**src/rtl/operand_serializer_if.sv**
```systemverilog
// Operand load handshake and serial output bundle
// for the bit-serial adder feeder.
interface operand_serializer_if #(
  parameter int reglength = 3
);
  logic [reglength-1:0] a;
  logic [reglength-1:0] b;
  logic                 load_valid;
  logic                 load_ready;
  logic                 r1;
  logic                 r2;
  logic                 frame;
  logic                 first;
  logic                 done;

  modport master (
    output a, b, load_valid,
    input  load_ready, r1, r2, frame, first, done
  );

  modport slave (
    input  a, b, load_valid,
    output load_ready, r1, r2, frame, first, done
  );
endinterface

```
**src/rtl/operand_serializer.sv**
```systemverilog
// Shifts two operands out LSB-first followed by
// zero flush slots that drain the adder carry.
module operand_serializer #(
  parameter int reglength = 3,
  parameter int flush_len = 1
) (
  input logic                 clk,
  input logic                 rst,
  operand_serializer_if.slave sif
);
  localparam int TOT = reglength + flush_len;
  localparam int CW  = $clog2(TOT) + 1;
  localparam logic [CW-1:0] LAST_D = CW'(reglength - 1);
  localparam logic [CW-1:0] LAST_F = CW'(TOT - 1);

  typedef enum logic [1:0] {
    IDLE,
    SHIFT,
    FLUSH
  } state_t;

  state_t               state;
  logic [reglength-1:0] sa;
  logic [reglength-1:0] sb;
  logic [reglength-1:0] sa_sh;
  logic [reglength-1:0] sb_sh;
  logic [CW-1:0]        cnt;

  // next bit of each operand, zero-filled from the top
  assign sa_sh = sa >> 1;
  assign sb_sh = sb >> 1;

  // frame sequencer; cnt holds the slot index on the outputs
  always_ff @(posedge clk) begin
    if (rst) begin
      state          <= IDLE;
      sa             <= '0;
      sb             <= '0;
      cnt            <= '0;
      sif.r1         <= 1'b0;
      sif.r2         <= 1'b0;
      sif.frame      <= 1'b0;
      sif.first      <= 1'b0;
      sif.done       <= 1'b0;
      sif.load_ready <= 1'b1;
    end else begin
      case (state)
        IDLE: begin
          sif.done <= 1'b0;
          if (sif.load_valid) begin
            state          <= SHIFT;
            sa             <= sif.a;
            sb             <= sif.b;
            cnt            <= '0;
            sif.r1         <= sif.a[0];
            sif.r2         <= sif.b[0];
            sif.frame      <= 1'b1;
            sif.first      <= 1'b1;
            sif.load_ready <= 1'b0;
          end
        end
        SHIFT: begin
          sif.first <= 1'b0;
          cnt       <= cnt + 1'b1;
          if (cnt == LAST_D) begin
            state  <= FLUSH;
            sif.r1 <= 1'b0;
            sif.r2 <= 1'b0;
          end else begin
            sa     <= sa_sh;
            sb     <= sb_sh;
            sif.r1 <= sa_sh[0];
            sif.r2 <= sb_sh[0];
          end
        end
        FLUSH: begin
          if (cnt == LAST_F) begin
            state          <= IDLE;
            sif.frame      <= 1'b0;
            sif.done       <= 1'b1;
            sif.load_ready <= 1'b1;
          end else begin
            cnt <= cnt + 1'b1;
          end
        end
        default: state <= IDLE;
      endcase
    end
  end
endmodule
```
**src/flat_wrapper.sv**
```systemverilog
// flat-port wrapper written by rule: the top's interface ports become plain ports
module operand_serializer_flat 
#(
  parameter int reglength = 3,
  parameter int flush_len = 1
)
  (clk, rst, sif_a, sif_b, sif_load_valid, sif_load_ready, sif_r1, sif_r2, sif_frame, sif_first, sif_done);
  operand_serializer_if #(.reglength(reglength)) sif_i ();
  input logic clk;
  input logic rst;
  input wire logic [$bits(sif_i.a)-1:0] sif_a;
  input wire logic [$bits(sif_i.b)-1:0] sif_b;
  input wire logic [$bits(sif_i.load_valid)-1:0] sif_load_valid;
  output wire logic [$bits(sif_i.load_ready)-1:0] sif_load_ready;
  output wire logic [$bits(sif_i.r1)-1:0] sif_r1;
  output wire logic [$bits(sif_i.r2)-1:0] sif_r2;
  output wire logic [$bits(sif_i.frame)-1:0] sif_frame;
  output wire logic [$bits(sif_i.first)-1:0] sif_first;
  output wire logic [$bits(sif_i.done)-1:0] sif_done;
  assign sif_i.a = sif_a;
  assign sif_i.b = sif_b;
  assign sif_i.load_valid = sif_load_valid;
  assign sif_load_ready = sif_i.load_ready;
  assign sif_r1 = sif_i.r1;
  assign sif_r2 = sif_i.r2;
  assign sif_frame = sif_i.frame;
  assign sif_first = sif_i.first;
  assign sif_done = sif_i.done;
  operand_serializer #(.reglength(reglength), .flush_len(flush_len)) u_core (.clk(clk), .rst(rst), .sif(sif_i));
endmodule
```
**config.mk**
```make
export PLATFORM = asap7
export DESIGN_NAME = operand_serializer_flat
export DESIGN_NICKNAME = d
export VERILOG_FILES = /design/src/rtl/operand_serializer_if.sv /design/src/rtl/operand_serializer.sv /design/src/flat_wrapper.sv
export SDC_FILE = /design/constraint.sdc
export NUM_CORES = 1
export LEC_CHECK = 0
export CORE_MARGIN = 1.2
export CORE_UTILIZATION = 57
export CORNER = BC
export CTS_BUF_LIST = BUFx4_ASAP7_75t_R
export CTS_CLUSTER_DIAMETER = 8
export DETAILED_ROUTE_END_ITERATION = 12
export DONT_BUFFER_PORTS = 1
export PLACE_DENSITY_LB_ADDON = 0.08
export SLEW_MARGIN = 20
export SYNTH_ARGS = -nofsm -noshare
export SYNTH_HDL_FRONTEND = slang
export SYNTH_SLANG_ARGS = --single-unit
export TNS_END_PERCENT = 50
```
**constraint.sdc**
```tcl
# times in ps, capacitances in fF
create_clock -name clk -period 142 [get_ports clk]
set_input_delay 42.6 -clock clk [delete_from_list [all_inputs] [get_ports clk]]
set_output_delay 42.6 -clock clk [all_outputs]
set_load 5 [all_outputs]
```
== Word level (Yosys, flattened, before mapping) ==
Index checks and enable logic that the tools add are counted.

* Add/subtract/negate cells: 1
* Equality and inequality tests: 9
* Multiplexer cells: 27
* Reduce and logical (&&, ||, !) cells: 10

{| class="wikitable"
|+ Operator list
! operator !! number
|-
| 3-bit two-way mux || 6
|-
| 1-bit one-hot mux with 2 select lines || 6
|-
| 3-bit one-hot mux with 2 select lines || 2
|-
| 3-bit AND reduction || 4
|-
| 3-bit one-hot mux with 3 select lines || 1
|-
| 1-bit two-way mux || 8
|-
| 3-bit by 2-bit == test with 1-bit output, second input constant || 2
|-
| 2-bit two-way mux || 3
|-
| 2-bit inequality test, second input constant || 3
|-
| 2-bit one-hot mux with 3 select lines || 1
|-
| 2-bit by 1-bit inequality test with 1-bit output, second input constant || 2
|-
| 2-bit AND reduction || 2
|-
| 2-bit nonzero test || 2
|-
| 3-bit by 1-bit adder with 3-bit output, second input constant || 1
|-
| 3-bit nonzero test || 1
|-
| 2-bit by 1-bit == test with 1-bit output, second input constant || 1
|-
| 2-bit == test, second input constant || 1
|-
| 2-bit zero test || 1
|}

* Bits in registers: 17
* Bits of input ports: 9

== Logic depth before layout (Yosys ltp) ==
Gate-level depths: netlist (run 1).

* Word-level depth: 3
* Depth in mapped cells: 6
* Gate-level depth less buffers: 4

== Least setup slack after synthesis (run 1) ==
Ideal clock, no wire load.

* Path type: reg2reg
* From: register u_core.state[1]
* To: register u_core.sa[1]
* Arrival: 137.6 ps
* Path slack: -5.9 ps
* Cell stages (with the launch flop): 5
* Clock period less this slack: 147.9 ps
* Cell sequence: DFFHQNx1 -> INVx2 -> AO21x1 -> OR4x1 -> OA211x2

* Longest elaborated chain between the ends: 3
* Elaborated cells between the ends (all ways): 7

{| class="wikitable"
|+ RTL lines
! what !! line !! text
|-
| start, declared || operand_serializer.sv:22 || <nowiki>state_t state;</nowiki>
|-
| start signal, assigned || operand_serializer.sv:36 || <nowiki>state <= IDLE;</nowiki>
|-
| start signal, assigned || operand_serializer.sv:51 || <nowiki>state <= SHIFT;</nowiki>
|-
| start signal, assigned || operand_serializer.sv:66 || <nowiki>state <= FLUSH;</nowiki>
|-
| 2-bit by 1-bit == test with 1-bit output / 2-bit zero test (equally long branches) || operand_serializer.sv:47 || <nowiki>case (state)</nowiki>
|-
| 2-bit inequality test (no line) / 2-bit nonzero test (equally long branches) || n/a ||
|-
| 3-bit AND reduction (no line) || n/a ||
|-
| end signal, assigned || operand_serializer.sv:52 || <nowiki>sa <= sif.a;</nowiki>
|-
| end signal, assigned || operand_serializer.sv:70 || <nowiki>sa <= sa_sh;</nowiki>
|-
| end, declared || operand_serializer.sv:23 || <nowiki>logic [reglength-1:0] sa;</nowiki>
|}

Several ways; a longest one is shown, not always the timed one.
A chain may end at the register's enable or synchronous reset.

== Worst setup path in the final report (run 1) ==
* From: register u_core.state[0]
* To: register u_core.sb[1]

* Longest elaborated chain between the ends: 3
* Elaborated cells between the ends (all ways): 7

{| class="wikitable"
|+ RTL lines
! what !! line !! text
|-
| 2-bit by 1-bit == test with 1-bit output / 2-bit zero test (equally long branches) || operand_serializer.sv:47 ||
|-
| 2-bit inequality test (no line) / 2-bit nonzero test (equally long branches) || n/a ||
|-
| 3-bit AND reduction (no line) || n/a ||
|-
| end signal, assigned || operand_serializer.sv:53 || <nowiki>sb <= sif.b;</nowiki>
|-
| end signal, assigned || operand_serializer.sv:71 || <nowiki>sb <= sb_sh;</nowiki>
|-
| end, declared || operand_serializer.sv:24 || <nowiki>logic [reglength-1:0] sb;</nowiki>
|}

Several ways; a longest one is shown, not always the timed one.

==> results of run 1 <==
==> synth_stat cells (2+ instances only) <==
library cell	n	area [um^2]
INVx1	16	0.700
DFFHQNx1	15	4.37
OA21x2	14	1.43
AND3x1	9	0.787
AND2x2	6	0.525
OA211x2	6	0.700
AO21x1	5	0.437
NAND2x1	4	0.350
OR4x1	4	0.408
AOI211x1	3	0.525
BUFx2	3	0.219
AO221x1	2	0.292
NOR2x1	2	0.175
==> stage by stage <==
stage / std cells / power [mW] / hold slack, ps / setup WS [ps] / cell area [um^2]
2_1_floorplan: 98 / 0.303 / 39.0 / -0.870 / 12.3
3_3_place_gp: 136 / 0.317 / 38.5 / -4.80 / 13.7
3_5_place_dp: 136 / 0.318 / 38.6 / -7.03 / 13.7
4_1_cts: 140 / 0.434 / -1.88 / -1.71 / 14.1
5_1_grt: 142 / 0.450 / -0.118 / -5.72 / 14.3
6_report: 142 / 0.438 / 0.0562 / -1.83 / 14.3
==> path summary, 6_finish.rpt <==
kind / to / slack [ps] / cells after the start
hold reg to reg: u_core.sif.r2 / 43 / 1
setup reg to reg: u_core.sb[1] / -2 / 4
setup / recovery: u_core.sb[1] / -2 / 4
hold / removal: u_core.cnt[0] / 0.06 / 1
==> worst max-delay path, stage by stage, from the launching register on <==
cell,delay (ps)
DFFHQNx1,44
BUFx3,24
AO21x2,26
OR4x1,24
OA211x2,25
==> flip-flops by register name (all words and copies together), names as in the netlist <==
register / count
u_core.sif.frame: 1
u_core.sif.done: 1
u_core.cnt: 3
u_core.state: 2
u_core.sif.r1: 1
u_core.sif.load_ready: 1
u_core.sif.r2: 1
u_core.sb: 2
u_core.sa: 2
u_core.sif.first: 1
==> cell type report <==
class                      instances  share of cell area (%)
inverter                          18                    6.50
tap                               32                    6.50
sequential                        15                    30.8
timing repair inverter             1                   0.610
clock buffer                       4                    2.85
timing repair buffer              12                    8.03
multi-input combinational         60                    44.7
==> per-layer routing <==
metal	vias up	routed length, um	share of wire [%]
M1	361	-	-
M2	481	82	37
M3	69	99	45
M4	12	26	12
M5	0	10	4.6
M6	0	0	0
M7	-	0	0
==> power by group <==
| group | leakage [nW] | switching, mW | internal [mW] |
|---|---|---|---|
| combinational | 6.24 | 0.0608 | 0.0639 |
| sequential | 2.54 | 0.0126 | 0.181 |
| clock | 0.304 | 0.0521 | 0.0672 |
==> repair_timing <==
item / in CTS / in global routing
gates resized for setup: 1 / 6
pin swaps: 0 / 5
setup buffers: 0 / 0
endpoints found under the hold margin: 2 / 2
endpoints found under the setup margin: 6 / 11
cloned: 0 / 1
==> kinds of logic (layout without fill, tap and decap cells) <==
group           Yosys count  in the layout
compound gates           33             33
fa+ha+maj                 1              1
buf+inv                  23             35
flops                    15             15
simple gates             26             26
==> flow_summary.ini, run 1 <==
[setup_path]
worstPathArrival_ps = 180
cp_max_fo = 9
crit_required_ps = 178
startpoint = u_core.state[0]
endpoint_kind = register
start_kind = register
worst-setup-path-type = register to register
rr_startpoint = u_core.state[0]

[clocking]
ctsRootBufferMaster = BUFx4
cts_buffer_depth = 2
tritoncts = done
clkSinkCount = 15
clkTransAtPathRegs_ps = 14
clock_latency_ps = 37
cts_buffers = 3
htreeDepth = 1

[global_routing]
m2_usage_pct = 12.7
grt_pass1_wl_um = 354
gr-total-overflow = 0
busiest_layer = M2
grtUsagem4_pct = 2.35
gr-usage-m3_pct = 10.2
track_usage_pct = 5.64
grt_pass1_vias = 837
grt_max_degree = 13

[logic_synthesis]
synth_xor_area_share_pct = 0
syn-instance-count = 98
ys_seq_area_share_pct = 35.9
yosys_register_bits = 15
yosys.area_share.simple_pct = 19.1
ys.flop_type = DFFHQNx1
avgSynthCellArea_um2 = 0.124
synth_comb_area_leader = compound AO/OA/AOI/OAI gates
synth_cell_types = 22
synth_compound_gate_area_share_pct = 31.7
async_flop_share_pct = 0
yosys.area_share.adder_pct = 1.08
synth_nets = 107
yosys_warnings = 1
synth_area_um2 = 12.2

[floorplan]
die_w_um = 7.02
core_um2 = 19.6
die_h_um = 7.02
core.rowCount = 16
die-area_um2 = 49.3
io_pins = 15
initial_core_util_pct = 62.2

[timing]
period_needed_ps = 144
slew_headroom_pct = 84.1
hold_violations = 0
skew_ps = 1.46
fin_tns_setup_ps = -4.45
timing.final.ws_setup_ps = -1.83
worst_pin_slew_ps = 51.0
fmax_ghz = 6.95
final_max_slew_viol_count = 0
rsz0062_at_grt = true
setup_viol = 3
period_share_pct = 101

[drt]
drt_wl_total_um = 219
viasPerCell = 6.50
avgRoutedWirePerCell_um = 1.54
drc_errors = 0
drtPass1Iterations = 2
drt.antenna.violating_nets = 0
vias = 923
drtIter0Drc = 33

[final_layout]
fillers = 105
seq_area_um2 = 4.42
fin_util_pct = 73.2
final_cell_mix = 14 x OA21x2, 12 x INVx1, 12 x DFFHQNx1
multi_input_area_um2 = 6.42
diodes = 0
areaGrowthSynthToFinish_pct = 17.7
finalNetCount = 120
layout_commonest_cell = OA21x2
drive_gt1_share_pct = 50.9

[pwr]
ir_drop_mv = 9.58
p_leak_nw = 9.09
power_density_mw_per_mm2 = 30500

[status]
violations = negative setup slack
outcome = finished, violations left

[placement]
hpwl_um = 163
port_buffers = 0
globalplace.congestion = 0.495

[hold_path]
hold_path.class = primary input to register
min_from = rst

[job]
drv_cap = 0
(Power assumes the default switching activity.)
==> run 2, diff against run 1 <==
Settings changed: REMOVE_ABC_BUFFERS from default to 1.
==> flow_summary.ini, run 2 (synthesis results as in run 1) <==
[status]
outcome = finished, violations left
violations = negative setup slack

[final_layout]
regMostFlops = u_core.cnt
drive_gt1_share_pct = 48.2
diodes = 0
areaGrowthSynthToFinish_pct = 17.6
final_cell_mix = 14 x OA21x2, 14 x DFFHQNx1, 13 x INVx1, 13 x BUFx3, 9 x AND3x1
fillers = 114
largest_reg_flops = 3
finalNetCount = 122
fin_util_pct = 73.1
design_area_um2 = 14.3

[floorplan]
core_um2 = 19.6
io_pins = 15
die_h_um = 7.02
initial_core_util_pct = 62.2
core.rowCount = 16
die-area_um2 = 49.3
die_w_um = 7.02

[clocking]
tritoncts = done
htreeDepth = 1
cts_buffer_depth = 2
clock_latency_ps = 37
ctsRootBufferMaster = BUFx4
clkSinkCount = 15
cts_buffers = 3
clkTransAtPathRegs_ps = 14
cts_setup_buffers = 0

[setup_path]
crit_buf_inv = 2
worstPathArrival_ps = 173
slowest_delay_ps = 42
crit_required_ps = 170
crit_family = flip-flops
cp_slowest_cell = DFFHQNx1
cp_max_fo = 11
endpoint_kind = register
start_kind = register
path_cells = BUFx6f, INVx5, OR4x1, AO22x1, NAND2x1
worst-setup-path-type = register to register

[pwr]
power_density_mw_per_mm2 = 30300
ir_drop_mv = 10.1
p_leak_nw = 8.94

[drt]
route.m3.wl_um = 97
drtPass1Iterations = 3
drt.antenna.violating_nets = 0
routed.top_layer = M5
m2_length_um = 90
viasPerCell = 5.99
drtIter0Drc = 21
drt_wl_total_um = 218
dr_wl_m4_um = 17
drc_errors = 0
avgRoutedWirePerCell_um = 1.51
vias = 862

[job]
drv_cap = 0

[timing]
final_max_slew_viol_count = 0
skew_ps = 1.20
worst_pin_slew_ps = 49.0
slew_headroom_pct = 84.7
period_needed_ps = 145
hold_violations = 0
fmax_ghz = 6.88
setup_viol = 4
timing.final.ws_setup_ps = -3.37
period_share_pct = 102
rsz0062_at_grt = true
fin_tns_setup_ps = -4.83

[global_routing]
gr-total-overflow = 0
grt_pass1_wl_um = 360
track_usage_pct = 5.87
grt_max_degree = 13
grt_pass1_vias = 824

[hold_path]
hold_path.class = primary input to register

[placement]
port_buffers = 0
globalplace.congestion = 0.498
placed_cell_area_um2 = 13.8
hpwl_um = 172
## run 2: cell type report
cell class	instances	area (um^2)	area share, %
inverters	18	0.904	6.31
well taps	32	0.933	6.51
flip-flops and latches	15	4.39	30.6
multi-input cells	60	6.34	44.3
repair buffers	15	1.36	9.46
clock buffers	4	0.408	2.85
## run 2: worst paths after layout
check	slack, ps	startpoint	cells past startpoint	endpoint
worst min-delay path	9	rst	2	u_core.sif.done
worst max-delay path	-3	u_core.state[0]	5	u_core.sif.load_ready
worst min register to register	43	u_core.sif.r1	1	u_core.sif.r1
worst max register to register	-3	u_core.state[0]	5	u_core.sif.load_ready
## run 2: what timing repair did
action                                  4_1_cts  5_1_grt
pin swaps                                     0        1
endpoints found under the hold margin         3        0
gates resized for setup                       4        1
hold buffers                                  1        0
endpoints found under the setup margin        8       10
## run 2: report_power, final
group          switching (mW)  internal (mW)
clock                  0.0507         0.0671
sequential             0.0106          0.181
combinational          0.0616         0.0634
## run 2: through the flow
step / std cells / setup WS [ps] / hold slack, ps / power [mW]
final: 144 / -3.37 / 9.16 / 0.434
after global routing: 144 / -6.82 / 9.00 / 0.448
after CTS: 144 / -1.69 / 9.31 / 0.435
after detailed placement: 139 / -5.83 / 39.1 / 0.319
after global placement: 139 / -3.54 / 38.7 / 0.317
after floorplan: 93 / -33.4 / 37.9 / 0.289
## run 2: routing by layer
layer / up-vias / global-route usage (%)
M7: - / 0
M6: 0 / 0
M5: 0 / 3.28
M4: 11 / 2.02
M3: 41 / 10.1
M2: 445 / 13.7
M1: 365 / -
==> run 3, diff against run 2 <==
==> constraint.sdc (replaced) <==
# times in ps, capacitances in fF
create_clock -name clk -period 142 [get_ports clk]
set_input_delay 42.6 -clock clk [delete_from_list [all_inputs] [get_ports clk]]
set_output_delay 42.6 -clock clk [all_outputs]
set_load 0.5 [all_outputs]
==> flow_summary.ini, run 3 (synthesis results as in run 1) <==
[clocking]
clkSinkCount = 15
tritoncts = done
cts_buffers = 3
htreeDepth = 1
ctsRootBufferMaster = BUFx4
cts_buffer_depth = 2
clock_latency_ps = 37
clkTransAtPathRegs_ps = 14
cts_setup_buffers = 0

[timing]
skew_ps = 1.19
worst_pin_slew_ps = 49.2
slew_headroom_pct = 84.6
period_needed_ps = 144
fmax_ghz = 6.93
timing.final.ws_setup_ps = -2.36
period_share_pct = 102
hold_violations = 0
rsz0062_at_grt = true
setup_viol = 3
holdWs_ps = 9.18
final_max_slew_viol_count = 0

[global_routing]
grt_pass1_vias = 829
gr-total-overflow = 0
grt_max_degree = 13
track_usage_pct = 5.89
grt_pass1_wl_um = 361

[floorplan]
core_um2 = 19.6
die_w_um = 7.02
core.rowCount = 16
die_h_um = 7.02
io_pins = 15
die-area_um2 = 49.3
initial_core_util_pct = 62.2

[setup_path]
worstPathArrival_ps = 172
endpoint_kind = register
worst-setup-path-type = register to register
crit_required_ps = 170
cp_max_fo = 11
cp_slowest_cell = DFFHQNx1
slowest_delay_ps = 42
path_cells = BUFx6f, INVx5, OR4x1, AO22x2, NAND2x1
start_kind = register
rr_worst_depth = 5

[final_layout]
diodes = 0
finalNetCount = 122
design_area_um2 = 14.3
final_cell_mix = 16 x INVx1, 14 x OA21x2, 14 x DFFHQNx1
regMostFlops = u_core.cnt
areaGrowthSynthToFinish_pct = 17.3
final_cells = 144
largest_reg_flops = 3
drive_gt1_share_pct = 46.4
layout_commonest_cell = INVx1

[placement]
globalplace.congestion = 0.498
preCtsSetupSlack_ps = -5.83
placed_cell_area_um2 = 13.8
hpwl_um = 172
dp.cells = 139
port_buffers = 0

[job]
drv_cap = 0

[pwr]
power_density_mw_per_mm2 = 29600
p_leak_nw = 8.93
ir_drop_mv = 9.52

[drt]
viasPerCell = 6.07
drt.antenna.violating_nets = 0
drtIter0Drc = 22
drt_wl_total_um = 221
drc_errors = 0
drtPass1Iterations = 3
avgRoutedWirePerCell_um = 1.53
vias = 874

[hold_path]
hold_path.class = primary input to register
hold_depth = 2

[status]
outcome = finished, violations left
violations = negative setup slack
run 3: path summary, 6_finish.rpt:
kind / endpoint / slack (ps) / from
min: u_core.sif.done / 9 / rst
min reg2reg: u_core.sif.r1 / 41 / u_core.sif.r1
max: u_core.sif.load_ready / -2 / u_core.state[0]
max reg2reg: u_core.sif.load_ready / -2 / u_core.state[0]
run 3: stage by stage:
stage | setup TNS, ps | util, % | total power [mW]
after global placement | -13.5 | 70.3 | 0.307
after floorplan | -312 | - | 0.279
final | -2.90 | 73.0 | 0.424
after global routing | -18.2 | 73.0 | 0.438
after CTS | -0.644 | 73.0 | 0.425
after detailed placement | -21.3 | 70.3 | 0.308
run 3: cell type report:
cell class | instances | area [um^2]
multi-input cells | 60 | 6.36
fillers | 117 | 5.29
flip-flops and latches | 15 | 4.39
repair buffers | 15 | 1.36
well taps | 32 | 0.933
inverters | 18 | 0.860
clock buffers | 4 | 0.408
run 3: critical path: cells and delay by family (launching register included):
family | cells | cell delay [ps]
compound gates | 1 | 23
buf+inv | 2 | 28
flops | 1 | 42
simple gates | 2 | 39
run 3: per-layer routing:
layer	wire (um)	up-vias	share of wire [%]	track usage [%]
M7	0	-	0	0
M5	12	0	5.4	3.28
M3	98	42	44	10.2
M1	-	365	-	-
M2	92	455	42	13.6
M4	18	12	8.1	2.02
M6	0	0	0	0
run 3: what timing repair did:
action / in CTS / in global routing
gates resized for setup: 3 / 0
pin swaps: 0 / 1
endpoints found under the setup margin: 5 / 8
hold endpoints to repair: 3 / 0
hold buffers: 1 / 0
gates cloned: 0 / 0
run 3: power by group:
part	internal, mW	switching (mW)	total (mW)
clock	0.0671	0.0504	0.117
sequential	0.181	0.0101	0.191
combinational	0.0638	0.0517	0.115
